[config.mk]
export PLATFORM = ihp-sg13g2
export DESIGN_NAME = ppu_sprite_pattern_fetch
export DESIGN_NICKNAME = d
export VERILOG_FILES = /design/src/rtl/ppu_sprite_pattern_fetch.sv
export SDC_FILE = /design/constraint.sdc
export NUM_CORES = 1
export LEC_CHECK = 0
export CAP_MARGIN = 20
export CELL_PAD_IN_SITES_DETAIL_PLACEMENT = 0
export CELL_PAD_IN_SITES_GLOBAL_PLACEMENT = 1
export CORE_MARGIN = 20
export CORE_UTILIZATION = 46
export CTS_CLUSTER_DIAMETER = 80
export DETAILED_ROUTE_END_ITERATION = 8
export DONT_BUFFER_PORTS = 1
export HOLD_SLACK_MARGIN = 0.02
export PLACE_DENSITY = 0.88
export REMOVE_ABC_BUFFERS = 1
export SYNTH_ARGS = -nofsm -noshare
export SYNTH_HDL_FRONTEND = slang
export SYNTH_SLANG_ARGS = --single-unit
[constraint.sdc]
create_clock -name clk -period 2.56 [get_ports clk]
set_input_delay 0.256 -clock clk [delete_from_list [all_inputs] [get_ports clk]]
set_output_delay 0.256 -clock clk [all_outputs]
set_load 0.03 [all_outputs]
[src/rtl/ppu_sprite_pattern_fetch.sv]
// Sprite pattern fetch: reads CHR planes for the two line-selected sprite
// slots of one 8-pixel tile, then streams 8 resolved sprite pixels.
module ppu_sprite_pattern_fetch #(
  parameter int unsigned CHR_LAT = 1
) (
  input  logic        clk,
  input  logic        rst,
  input  logic        tile_start,
  input  logic [8:0]  curr_row,
  input  logic [8:0]  curr_col,
  input  logic        pt_sel,
  input  logic        s0_on,
  input  logic        s1_on,
  input  logic [7:0]  s0_tile,
  input  logic [7:0]  s1_tile,
  input  logic [7:0]  s0_row,
  input  logic [7:0]  s1_row,
  input  logic [7:0]  s0_col,
  input  logic [7:0]  s1_col,
  input  logic [7:0]  s0_attr,
  input  logic [7:0]  s1_attr,
  input  logic        s0_is0,
  input  logic        s1_is0,
  output logic [12:0] chr_addr,
  output logic        chr_rd,
  input  logic [7:0]  chr_data,
  output logic        pix_valid,
  output logic [1:0]  sp_color,
  output logic [1:0]  sp_pal,
  output logic        sp_behind,
  output logic        sp_zero,
  output logic        busy,
  output logic        done
);

  localparam int unsigned ADDR_W = 13;
  localparam int unsigned X_W    = 10;

  typedef enum logic [2:0] {IDLE, LATCH, RD, CAP, OUT} state_t;

  // Only a one-clock CHR read latency is handled by the RD/CAP pairing.
  if (CHR_LAT != 1) begin : g_lat_check
    $error("ppu_sprite_pattern_fetch supports only CHR_LAT == 1");
  end

  state_t               state, state_d;
  logic [2:0]           px, px_d;
  logic [1:0]           ridx, ridx_d;
  logic [3:0]           pend, pend_d, list;
  logic [1:0][7:0]      lo_q, hi_q, lo_d, hi_d;

  logic [8:0]           ccol_q;
  logic [2:0]           crow_q;
  logic                 pt_q;
  logic [1:0]           on_q, vflip_q, hflip_q, behind_q, is0_q;
  logic [1:0][7:0]      tile_q, scol_q;
  logic [1:0][2:0]      srow_q;
  logic [1:0][1:0]      pal_q;

  logic                 slot;
  logic [2:0]           fy;
  logic [ADDR_W-1:0]    addr_d;
  logic [X_W-1:0]       x, off0, off1;
  logic [1:0]           pix0, pix1;
  logic                 rd_d, pv_d, behind_d, zero_d, busy_d, done_d;
  logic [1:0]           color_d, pal_d;

  logic                 unused_bits;
  assign unused_bits = ^{curr_row[8:3], s0_row[7:3], s1_row[7:3], s0_attr[4:2], s1_attr[4:2]};

  // Lowest pending read in list order: s0 lo, s0 hi, s1 lo, s1 hi.
  function automatic logic [1:0] first_set(input logic [3:0] m);
    if (m[0])      return 2'd0;
    else if (m[1]) return 2'd1;
    else if (m[2]) return 2'd2;
    else           return 2'd3;
  endfunction

  // Pattern colour of one slot at signed offset off from its left edge.
  function automatic logic [1:0] pix_color(input logic [X_W-1:0] off, input logic hflip,
                                           input logic [7:0] lo, input logic [7:0] hi);
    logic [2:0] b;
    b = hflip ? off[2:0] : ~off[2:0];
    if (off[X_W-1:3] != '0) return 2'b00;
    return {hi[b], lo[b]};
  endfunction

  // Capture the tile's sprite slots and position when a tile is accepted.
  always_ff @(posedge clk or negedge rst) begin
    if (!rst) begin
      ccol_q <= '0; crow_q <= '0; pt_q <= 1'b0;
      on_q <= '0; vflip_q <= '0; hflip_q <= '0; behind_q <= '0; is0_q <= '0;
      tile_q <= '0; scol_q <= '0; srow_q <= '0; pal_q <= '0;
    end else if (state == IDLE && tile_start) begin
      ccol_q   <= curr_col;
      crow_q   <= curr_row[2:0];
      pt_q     <= pt_sel;
      on_q     <= {s1_on, s0_on};
      vflip_q  <= {s1_attr[7], s0_attr[7]};
      hflip_q  <= {s1_attr[6], s0_attr[6]};
      behind_q <= {s1_attr[5], s0_attr[5]};
      is0_q    <= {s1_is0, s0_is0};
      tile_q   <= {s1_tile, s0_tile};
      scol_q   <= {s1_col, s0_col};
      srow_q   <= {s1_row[2:0], s0_row[2:0]};
      pal_q    <= {s1_attr[1:0], s0_attr[1:0]};
    end
  end

  // Next state, pattern capture and next registered outputs.
  always_comb begin
    state_d = state;
    px_d    = px;
    ridx_d  = ridx;
    pend_d  = pend;
    lo_d    = lo_q;
    hi_d    = hi_q;
    list    = {on_q[1], on_q[1], on_q[0], on_q[0]};

    case (state)
      IDLE: begin
        if (tile_start) begin
          state_d = LATCH;
          lo_d    = '0;
          hi_d    = '0;
        end
      end
      LATCH: begin
        if (list == '0) begin
          state_d = OUT;
          px_d    = '0;
        end else begin
          state_d = RD;
          ridx_d  = first_set(list);
          pend_d  = list & ~(4'b0001 << first_set(list));
        end
      end
      RD: state_d = CAP;
      CAP: begin
        if (ridx[0]) hi_d[ridx[1]] = chr_data;
        else         lo_d[ridx[1]] = chr_data;
        if (pend != '0) begin
          state_d = RD;
          ridx_d  = first_set(pend);
          pend_d  = pend & ~(4'b0001 << first_set(pend));
        end else begin
          state_d = OUT;
          px_d    = '0;
        end
      end
      OUT: begin
        px_d = px + 3'd1;
        if (px == 3'd7) state_d = IDLE;
      end
      default: state_d = IDLE;
    endcase

    slot   = ridx_d[1];
    fy     = crow_q - srow_q[slot];
    if (vflip_q[slot]) fy = ~fy;
    addr_d = chr_addr;
    rd_d   = (state_d == RD);
    if (rd_d) addr_d = {pt_q, tile_q[slot], ridx_d[0], fy};

    x    = {ccol_q[8], ccol_q} + X_W'(px_d);
    off0 = x - {2'b00, scol_q[0]};
    off1 = x - {2'b00, scol_q[1]};
    pix0 = pix_color(off0, hflip_q[0], lo_d[0], hi_d[0]);
    pix1 = pix_color(off1, hflip_q[1], lo_d[1], hi_d[1]);

    pv_d     = (state_d == OUT);
    done_d   = pv_d && (px_d == 3'd7);
    busy_d   = (state_d != IDLE);
    color_d  = 2'b00;
    pal_d    = 2'b00;
    behind_d = 1'b0;
    zero_d   = 1'b0;
    if (pv_d) begin
      if (pix0 != 2'b00) begin
        color_d = pix0; pal_d = pal_q[0]; behind_d = behind_q[0]; zero_d = is0_q[0];
      end else if (pix1 != 2'b00) begin
        color_d = pix1; pal_d = pal_q[1]; behind_d = behind_q[1]; zero_d = is0_q[1];
      end
    end
  end

  // State, pattern planes and registered outputs.
  always_ff @(posedge clk or negedge rst) begin
    if (!rst) begin
      state <= IDLE; px <= '0; ridx <= '0; pend <= '0; lo_q <= '0; hi_q <= '0;
      chr_addr <= '0; chr_rd <= 1'b0; pix_valid <= 1'b0; sp_color <= '0; sp_pal <= '0;
      sp_behind <= 1'b0; sp_zero <= 1'b0; busy <= 1'b0; done <= 1'b0;
    end else begin
      state <= state_d; px <= px_d; ridx <= ridx_d; pend <= pend_d; lo_q <= lo_d; hi_q <= hi_d;
      chr_addr <= addr_d; chr_rd <= rd_d; pix_valid <= pv_d; sp_color <= color_d;
      sp_pal <= pal_d; sp_behind <= behind_d; sp_zero <= zero_d; busy <= busy_d; done <= done_d;
    end
  end

endmodule

== Word-level counts from Yosys, hierarchy flattened ==
Index checks and enable logic that the tools add are counted.
W data, S select, Z words.

* Add/sub/neg operators: 5
* Order comparisons: 5
* Eq/ne operators: 10
* Shift operators: 2
* Muxes and demuxes: 68
* Bitwise logic cells: 7
* Reductions and logical operators: 13

{| class="wikitable"
|+ Operators by type and width
! cell !! count
|-
| $mux W16 || 4
|-
| $pmux W16 S2 || 2
|-
| $mux W2 || 19
|-
| $mux W3 || 11
|-
| $bwmux W16 || 2
|-
| $mux W8 || 3
|-
| $sub A10 B8 Y10 || 2
|-
| $mux W1 || 16
|-
| $pmux W3 S5 || 1
|-
| $reduce_bool A7 Y1 || 2
|-
| $bmux W1 S3 || 4
|-
| $eq A3 B3 Y1 const B || 4
|-
| $add A9 B4 Y10 || 1
|-
| $eq A3 B2 Y1 const B || 3
|-
| $not A3 Y3 || 3
|-
| $pmux W3 S3 || 1
|-
| $and A4 B4 Y4 || 2
|-
| $demux W8 S1 || 1
|-
| $lt A3 B4 Y1 const B || 2
|-
| $mux W4 || 2
|-
| $not A4 Y4 || 2
|-
| $pmux W4 S2 || 1
|-
| $shl A1 B2 Y4 const A || 2
|-
| $reduce_bool A2 Y1 || 3
|-
| 13 further kinds || 17
|}

* Register bits: 132
* Output and inout port bits: 23
* Word-level logic and storage cells: 143

== Longest topological paths before layout ==
Gate-level depths: netlist of run 1.

* Depth after elaboration: 14
* Mapped depth: 22
* Gate-level depth less buffers: 15

== Worst setup path before layout of run 1 ==
OpenSTA, ideal clock, no wires.

* Path kind: flip-flop to flip-flop
* Start point: reg, netlist name pix_valid
* End point: reg sp_color[1]
* Library setup time: 116 ps
* Arrival: 2,450 ps
* Data required time: 2,444 ps
* Path slack: -6 ps
* Cell stages (with the launch flop): 21
* Buffers on the path: 6
* Path through: dfrbpq_1 > buf_8 > nand2_1 > o21ai_1 > buf_2 > nand3_1 > buf_2 > nand3_1 > buf_2 > nand3b_1 > and2_1 > buf_2 > xnor2_1 > xor2_1 > inv_1 > o21ai_1 > nand4_1 > or4_1 > buf_2 > nor4_1 > or2_1

{| class="wikitable"
|+ RTL lines
! what !! line !! source
|-
| end signal, assigned || 195 || <nowiki>chr_addr <= addr_d; chr_rd <= rd_d; pix_valid <= pv_d; sp_color <= color_d;</nowiki>
|-
| end, declared || 28 || <nowiki>output logic [1:0] sp_color,</nowiki>
|}

== Worst setup path after layout of run 1 ==
* Start point: reg state[1]
* End point: reg sp_color[0]

* Word-level cells in the longest chain between the ends: 13
* Elaborated cells on any way between the ends: 38
* Classes of those cells: add/sub: 3; eq/ne: 5; mux: 23; bitwise: 2; reduce/logical: 5

{| class="wikitable"
|+ Ends and longest elaborated chain
! what !! line !! source
|-
| start, declared || 46 || <nowiki>state_t state, state_d;</nowiki>
|-
| start signal, assigned || 194 || <nowiki>state <= state_d; px <= px_d; ridx <= ridx_d; pend <= pend_d; lo_q <= lo_d; hi_q <= hi_d;</nowiki>
|-
| $eq A3 B3 Y1, or another cell as far along || 120 || <nowiki>case (state)</nowiki>
|-
| $pmux W3 S3 || 120 ||
|-
| $add A9 B4 Y10 || 165 || <nowiki>x = {ccol_q[8], ccol_q} + X_W'(px_d);</nowiki>
|-
| $sub A10 B8 Y10 || 167 || <nowiki>off1 = x - {2'b00, scol_q[1]};</nowiki>
|-
| $not A3 Y3 || 83 || <nowiki>b = hflip ? off[2:0] : ~off[2:0];</nowiki>
|-
| $mux W3 || 83 ||
|-
| $bmux W1 S3 || 85 || <nowiki>return {hi[b], lo[b]};</nowiki>
|-
| $mux W1 (implied by the code) || 85 ||
|-
| $mux W2 || 85 ||
|-
| $reduce_bool A2 Y1 || 181 || <nowiki>end else if (pix1 != 2'b00) begin</nowiki>
|-
| $mux W2 || 181 ||
|-
| $mux W2 || 179 || <nowiki>if (pix0 != 2'b00) begin</nowiki>
|-
| $mux W2 (*) || 178 || <nowiki>if (pv_d) begin</nowiki>
|-
| via color_d[0] || 66 || <nowiki>logic [1:0] color_d, pal_d;</nowiki>
|}

The timed path passes the listed nets; every way through them passes the cells marked *. The select of a mux whose other input is x is not followed.
A chain may end at the register's enable or synchronous reset.

==> results of run 1 <==
==> how the worst min path moves through the flow <==
stage	startpoint	to	slack (ns)	depth (start not counted)
6_report	rst	chr_addr[4]$_DFFE_PN0P_	-0.0004	0
5_1_grt	chr_data[4]	lo_q[4]$_DFF_PN0_	0.03	2
4_1_cts	chr_data[6]	lo_q[6]$_DFF_PN0_	0.02	2
3_5_place_dp	pal_q[1]$_DFFE_PN0P_	sp_pal[1]$_DFF_PN0_	0.28	2
3_3_place_gp	hi_q[14]$_DFF_PN0_	hi_q[14]$_DFF_PN0_	0.28	2
2_1_floorplan	hi_q[13]$_DFF_PN0_	hi_q[13]$_DFF_PN0_	0.27	2
==> state kept, by name, indices dropped and copies added (netlist names), 3 cells and up <==
register  flops
pend          3
srow_q        6
hi_q         16
ccol_q        9
chr_addr     13
crow_q        3
lo_q         16
pal_q         4
tile_q       16
px            3
scol_q       16
==> layout by cell type (no fill, tap or decap), drive strengths merged <==
cell,synthesis,routed
or4,2,2
nand3b,6,6
dlygate4sd3,0,77
mux2,93,93
or2,9,9
buf,65,189
xnor2,37,37
a221oi,10,10
and2,18,18
nand4,9,9
nand2b,16,16
mux4,8,8
nor4,15,15
nand2,42,42
inv,46,48
nor2,41,41
and3,27,27
a21o,8,8
nand3,35,35
or3,5,5
xor2,7,7
nor2b,13,13
a22oi,10,10
nor3,23,23
dfrbpq,130,130
a21oi,52,52
o21ai,47,47
==> metrics by stage <==
step | TNS [ns] | util | setup WS (ns) | cell area [µm²]
after detailed placement | -0.2355 | 0.4882 | -0.06071 | 13910
after global placement | -0.1017 | 0.4882 | -0.02974 | 13910
final | -0.03414 | 0.6001 | -0.02212 | 17100
after CTS | -0.005927 | 0.5828 | -0.005927 | 16610
after global routing | -0.7634 | 0.6001 | -0.1527 | 17100
after floorplan | -104.05 | - | -1.646 | 12980
==> repair_timing <==
item,CTS,global route
hold buffers,69,8
setup buffers,6,19
gates resized for setup,1,37
setup endpoints to repair,6,6
hold endpoints to repair,72,25
pin swaps,8,36
==> worst reg2reg max path, delay by kind of cell, from the launching register on <==
kind,cells,stage delay [ns]
and+or+nand+nor,6,0.68
AOI/OAI and AO/OA,5,0.57
muxes,2,0.34
DFF,1,0.22
buffers and inverters,6,0.64
==> kinds of logic after synthesis <==
logic type,Yosys count,synth area share
compound gates,127,0.09257
xor+xnor,44,0.04697
buf+inv,111,0.06404
flops,130,0.4683
mux,101,0.1466
simple gates,261,0.1815
==> metal layers <==
metal	vias to the layer above	wire [µm]	global-route usage
Metal5	-	0	0
Metal2	2803	15350	0.2106
Metal1	3209	-	-
Metal3	133	10860	0.1149
Metal4	0	830	0.0009869
==> layout make-up <==
cell class / instances / area [µm²] / share of cell area
clock inverters: 2 / 10.89 / 0.0006365
inverters: 46 / 250.4 / 0.01464
repair buffers: 217 / 2446 / 0.1430
clock buffers: 49 / 1504 / 0.08795
multi-input cells: 533 / 6517 / 0.3811
flip-flops and latches: 130 / 6374 / 0.3727
==> run metrics, run 1 <==
Area Overhead vs Synth 25.76%; Antenna Violating Nets Remaining 0; reg-to-reg setup timing slack -0.02 ns; Syn Area/Cell 17.57 µm²; # fillers 1377; Post-synth top cells 130 x dfrbpq_1, 92 x mux2_1, 51 x a21oi_1, 47 x o21ai_1, 46 x inv_1; IO Count 121; Die Y 211.9 µm; Slew @ Worst Pin 0.5284 ns; post-DR wirelength/cell 27.67 µm; fmax 387.3 MHz; crit path DAT 2.85 ns; result of the run finished, violations left; initial antenna violation count 0; drt via density 6.290; CP cell instances buf_2 > mux2_1 > buf_2 > a221oi_1 > buf_1 > a21oi_2 > buf_1 > nand3_1 > nand4_1 > and2_2 > a221oi_1 > buf_2 > o21ai_1 > a21o_1 > mux2_2 > buf_4 > nor3_2 > nor4_2 > or2_1; Core Box Area 28500 µm²; worst reg2reg endpoint sp_color[0]$_DFF_PN0_; final wirelength 27.03 mm; drt pass-1 iters 4; Post-Syn Instances 774; Final WS setup -0.02212 ns; reg2reg start state[1]$_DFF_PN0_; CTS root buffer buf_8; top-count cell post-synth dfrbpq_1; clock latency on the worst-skew pair 0.39 ns; crit path from state[1]$_DFF_PN0_; drc violations 0; fraction of layout cells with a size suffix above 1 0.1157; grt ovf 0; largest net degree at the start of global routing 128; Well Taps 0; clock skew 0.02842 ns; Min Hold Slack -0.0004486 ns; Iteration-0 DRC Markers 294; CTS tree built; Row Count 44; CP max-delay cell dfrbpq_1; Area contributors post-synth dfrbpq_1 47%, mux2_1 12%, xnor2_1 3.9%; critical path depth 19; Max Slew Vio Count 0; Post-Syn Area 13600 µm²; post-route insts no fill 977; CTS H-tree depth 5; antenna diode count 0; share of the synthesized area in the top cell type 0.4683; Crit path buffers/inverters 6; number of synthesized register bits 130; slew margin rel. 0.7893; critical path class reg2reg; CTS max path bufs 3; area leader, netlist dfrbpq_1; worst-path maximum fanout 5; violated checks negative hold slack, max-fanout violations, negative setup slack; Seq/Total Area, Yosys 0.4683; Initial Utilization 0.4771; GRT Util Overall 0.07886; RSZ-0062 raised after global routing true; first-pass GRT wire length 41.15 mm; Final min period 2.582 ns; nets@finish 1075; Clk pin slew, worst setup/hold paths 0.03 ns; required time at the worst-slack endpoint 2.82 ns; period utilization 1.009; CP startpoint kind flip-flop; die area 44920 µm²; worst min-delay path class in2async; DIE WIDTH 211.9 µm; Worst setup endpoint sp_color[0]$_DFF_PN0_; count of final setup violators 2; max_cap viols 0; DP HPWL 18.42 mm; max-fanout violation count 1; Buffers on Ports 0; cell family with most CP delay simple AND/OR/NAND/NOR gates; final hold vios 1; placed insts 826; distinct cell type count after synthesis 36; Worst Setup End Kind flip-flop; Sink Count 130; routability cong. 0.5190; CP peak stage delay 0.22 ns; ys flop type dfrbpq_1; Vias 6145; Crit path top cell by count buf_2; Inserted Clock Buffers 49; Yosys warnings 1; FF-to-FF path depth 19; vias in the first global route 6122
Power of run 1 is left out: the tool's default activity adds up to more than one toggle a clock period on the data nets, which glitch-free logic cannot reach.
==> run 2: changes to the inputs <==
Settings changed: CELL_PAD_IN_SITES_DETAIL_PLACEMENT 0 to unset, CELL_PAD_IN_SITES_GLOBAL_PLACEMENT 1 to unset, CORE_UTILIZATION 46 to 58, CTS_BUF_LIST set to sg13g2_buf_8, PLACE_DENSITY 0.88 to 0.9.
==> run 2 against run 1 <==
Net effect: the run ends with max-fanout violations, negative setup slack unresolved; die area down 17%; sequential share of layout area up 4.1 points; non-clock buffer count down 90; hold slack better by 0.063 ns.
==> run metrics, run 2 (same netlist as run 1, synthesis figures left out) <==
IO Count 121; final hold vios 0; RSZ-0062 raised after global routing true; GRT Util Overall 0.09422; critical path class reg2reg; Metal2 wire length 14.99 mm; Worst Setup End Kind flip-flop; drc violations 0; Row Count 39; Clk pin slew, worst setup/hold paths 0.02 ns; Antenna Violating Nets Remaining 0; worst-path maximum fanout 6; max_cap viols 0; Max Slew Vio Count 0; first-pass GRT wire length 40.34 mm; CTS tree built; Buffers on Ports 0; CP peak stage delay 0.22 ns; worst reg2reg endpoint sp_pal[0]$_DFF_PN0_; DIE WIDTH 193.1 µm; Inserted Clock Buffers 49; result of the run finished, violations left; Initial Utilization 0.6043; CP max-delay cell or4_1; Vias 6217; violated checks max-fanout violations, negative setup slack; die area 37300 µm²; FF-to-FF path depth 17; largest net degree at the start of global routing 131; required time at the worst-slack endpoint 2.74 ns; slew margin rel. 0.7945; nets@finish 985; vias in the first global route 5829; critical path depth 17; Sink Count 130; clock latency on the worst-skew pair 0.30 ns; post-DR wirelength/cell 30.80 µm; final wirelength 27.32 mm; pre-CTS setup slack -0.09277 ns; worst min-delay path class in2async; # fillers 990; Register Area 6376 µm²; Final WS setup -0.05722 ns; fmax 382.1 MHz; Iteration-0 DRC Markers 456; Metal4 Routed Length 1.628 mm; most frequent cells in the layout 126 x dfrbpq_1, 102 x buf_1, 91 x mux2_1, 55 x buf_8, 50 x a21oi_1; Area Overhead vs Synth 13.36%; max-fanout violation count 1; routed wl Metal3 10.70 mm; CTS root buffer buf_8; clock skew 0.007784 ns; CTS max path bufs 3; period utilization 1.022; commonest non-fill, non-tap cell in the layout dfrbpq_1; cell family with most CP delay simple AND/OR/NAND/NOR gates; DP HPWL 19.55 mm; drt pass-1 iters 4; reg2reg start state[1]$_DFF_PN0_; CP cell instances nor2_2 > nand3_1 > xnor2_1 > buf_2 > a21o_1 > and3_1 > and2_2 > xnor2_1 > buf_1 > buf_1 > nor3_1 > nor4_2 > nand4_1 > or4_1 > buf_4 > nor4_1 > nand2b_1; Core Box Area 22500 µm²; final core occ 0.6851; initial antenna violation count 0; antenna diode count 0; grt ovf 0; routability cong. 0.5365; CP startpoint kind flip-flop; Crit path buffers/inverters 4; Slew @ Worst Pin 0.5152 ns; fraction of layout cells with a size suffix above 1 0.1274; Final min period 2.617 ns; CTS H-tree depth 5; count of final setup violators 6; Well Taps 0; area of the multi-input gates 6535 µm²; crit path DAT 2.80 ns; drt via density 7.009; Die Y 193.1 µm; reg-to-reg setup timing slack -0.06 ns
-- run 2: changes by cell type in the layout (fill, tap and decap cells not counted), moves of 2 or more --
cell	before	now
buf_16	16	0
buf_2	17	13
nor3_1	14	12
buf_1	111	102
buf_8	39	55
dlygate4sd3_1	77	0
nor3_2	9	11
-- run 2: worst max path at each step --
stage	from	endpoint	slack (ns)
after floorplan	state[1]$_DFF_PN0_	sp_behind$_DFF_PN0_	-1.65
final	state[1]$_DFF_PN0_	sp_pal[0]$_DFF_PN0_	-0.06
after global routing	state[1]$_DFF_PN0_	sp_pal[0]$_DFF_PN0_	-0.28
after CTS	state[0]$_DFF_PN0_	sp_color[0]$_DFF_PN0_	0.0007
after global placement	pix_valid$_DFF_PN0_	sp_color[1]$_DFF_PN0_	0.06
after detailed placement	pix_valid$_DFF_PN0_	sp_color[0]$_DFF_PN0_	-0.09
-- run 2: layer usage --
metal | global-route usage | share of wire | vias up
Metal4 | 0.003014 | 0.060 | 2
Metal1 | - | - | 3028
Metal2 | 0.2554 | 0.55 | 2893
Metal3 | 0.1328 | 0.39 | 294
Metal5 | 0 | 0.000037 | -
-- run 2: repair_timing --
item                       in CTS  in global routing
setup buffers                  12                 27
hold buffers                    0                  0
gates resized for setup        10                 28
setup endpoints to repair       6                  6
pin swaps                      17                 50
-- run 2: area by class of cell --
| cell class | instances | area share |
|---|---|---|
| timing repair buffer | 127 | 0.07050 |
| clock inverter | 2 | 0.0007062 |
| inverter | 46 | 0.01624 |
| sequential | 130 | 0.4136 |
| multi-input combinational | 533 | 0.4240 |
| clock buffer | 49 | 0.07498 |
-- run 2: per-stage QoR --
stage / TNS, ns / cell area (µm²) / std cells / hold slack [ns]
detailed placement: -0.5205 / 13690 / 799 / 0.2884
CTS: 0 / 14990 / 862 / 0.06105
finish: -0.1671 / 15420 / 887 / 0.06302
global route: -1.380 / 15420 / 887 / 0.04738
global placement: 0 / 13690 / 799 / 0.2839
floorplan: -104.05 / 12980 / 709 / 0.2730
-- run 2: worst register-to-register path, stage delays in order (launching register included) --
cell      delay [ns]
dfrbpq_2        0.21
nor2_2          0.10
nand3_1         0.18
xnor2_1         0.16
buf_2           0.12
a21o_1          0.14
and3_1          0.15
and2_2          0.12
xnor2_1         0.11
buf_1           0.11
buf_1           0.11
nor3_1          0.08
nor4_2          0.17
nand4_1         0.15
or4_1           0.22
buf_4           0.10
nor4_1          0.16
nand2b_1        0.10
Power of run 2 is left out for the same reason.
==> run 3: changes to the inputs <==
Settings changed: SETUP_SLACK_MARGIN set to 0.4.
==> run 3 against run 2 <==
Net effect: the flow still finishes with violations (max-fanout violations, negative setup slack); flip-flop and latch count did not move; critical path depth rose by 2; hold slack barely moved; non-clock buffer count rose by 16; sequential share of layout area fell by 0.32 points; clock-buffer cell count did not move; die area did not move; core utilization rose by 0.54 points; worst setup slack got worse by 0.035 ns; final cell count rose by 1.8%; first-iteration DRC count fell by 5.7%; clock skew rose by 0.00055 ns.
==> run metrics, run 3 (same netlist as run 1, synthesis figures left out) <==
RSZ-0062 raised after global routing true; required time at the worst-slack endpoint 2.74 ns; result of the run finished, violations left; worst min-delay path class in2async; clock skew 0.008330 ns; drt pass-1 iters 5; fmax 377.1 MHz; period utilization 1.036; GRT Util Overall 0.09801; Iteration-0 DRC Markers 430; Max Slew Vio Count 0; DP HPWL 19.55 mm; Initial Utilization 0.6043; Vias 6278; CTS tree built; Final min period 2.652 ns; Die Y 193.1 µm; final wirelength 27.69 mm; Min Hold Slack 0.06336 ns; Clk pin slew, worst setup/hold paths 0.02 ns; clock latency on the worst-skew pair 0.30 ns; most frequent cells in the layout 126 x dfrbpq_1, 112 x buf_1, 92 x mux2_1, 57 x buf_8; reg-to-reg setup timing slack -0.09 ns; CTS H-tree depth 5; DIE WIDTH 193.1 µm; Core Box Area 22500 µm²; max_cap viols 0; Sink Count 130; Worst Setup End Kind flip-flop; slew margin rel. 0.7954; initial antenna violation count 0; critical path class reg2reg; post-DR wirelength/cell 30.66 µm; first-pass GRT wire length 42.06 mm; worst reg2reg endpoint sp_pal[1]$_DFF_PN0_; die area 37300 µm²; max-fanout violation count 1; Inserted Clock Buffers 49; fraction of layout cells with a size suffix above 1 0.1340; vias in the first global route 6015; reg2reg start state[1]$_DFF_PN0_; routability cong. 0.5365; commonest non-fill, non-tap cell in the layout dfrbpq_1; drc violations 0; final core occ 0.6905; # fillers 970; Row Count 39; Buffers on Ports 0; CTS max path bufs 3; crit path DAT 2.83 ns; worst-path maximum fanout 6; antenna diode count 0; Area Overhead vs Synth 14.25%; Well Taps 0; Final WS setup -0.09178 ns; violated checks max-fanout violations, negative setup slack; crit path from state[1]$_DFF_PN0_; IO Count 121; Slew @ Worst Pin 0.5130 ns; nets@finish 1001; largest net degree at the start of global routing 131; CTS root buffer buf_8; Antenna Violating Nets Remaining 0; CTS Hold Bufs 0; count of final setup violators 6; Post-Route Setup TNS -0.4008 ns; drt via density 6.952; grt ovf 0; CP startpoint kind flip-flop; final hold vios 0; FF-to-FF path depth 19
run 3: changes by cell type in the layout (fill, tap and decap cells not counted), sizes merged:
cell,previous run,this run
buf,176,192
run 3: repair_timing:
| action | 4_1_cts | 5_1_grt |
|---|---|---|
| pin swaps | 55 | 17 |
| resized for setup | 41 | 10 |
| setup endpoints to repair | 6 | 6 |
| setup buffers | 46 | 7 |
| cloned | 0 | 0 |
run 3: worst max-delay path, stage by stage (launching register included):
cell	delay, ns
dfrbpq_2	0.21
buf_8	0.09
mux2_1	0.19
buf_1	0.08
a221oi_1	0.17
a21o_1	0.14
buf_2	0.09
nor4_1	0.05
nor3_2	0.21
buf_2	0.17
and2_1	0.11
a21o_1	0.09
a221oi_1	0.10
buf_1	0.10
buf_1	0.07
and2_1	0.07
or4_1	0.23
buf_8	0.10
nor4_2	0.14
nand2b_1	0.09
run 3: stage by stage:
step	setup WS, ns	area (µm²)	cells
2_1_floorplan	-1.646	12980	709
3_3_place_gp	0.06204	13690	799
3_5_place_dp	-0.09277	13690	799
4_1_cts	0.08480	15430	896
5_1_grt	-0.2488	15540	903
6_report	-0.09178	15540	903
run 3: final cells by class:
type,instances,area [µm²],area share
multi-input cells,533,6517,0.4195
flip-flops and latches,130,6376,0.4104
repair buffers,143,1227,0.07894
clock buffers,49,1156,0.07439
inverters,46,250.4,0.01612
clock inverters,2,10.89,0.0007007
run 3: worst max path at each step:
stage / endpoint / slack (ns) / cells after the start
after floorplan: sp_behind$_DFF_PN0_ / -1.65 / 10
after global placement: sp_color[1]$_DFF_PN0_ / 0.06 / 15
after detailed placement: sp_color[0]$_DFF_PN0_ / -0.09 / 15
after CTS: sp_pal[1]$_DFF_PN0_ / 0.08 / 19
after global routing: sp_pal[0]$_DFF_PN0_ / -0.25 / 19
final: sp_pal[1]$_DFF_PN0_ / -0.09 / 19
run 3: per-layer routing:
layer   part of all wire  vias to the layer above  track usage  wire length (µm)
Metal1                 -                     3058            -                 -
Metal2              0.55                     2938       0.2669             15280
Metal3              0.39                      277       0.1358             10750
Metal4             0.059                        5     0.004823              1637
Metal5           0.00033                        -            0                 9
Power of run 3 is left out for the same reason.
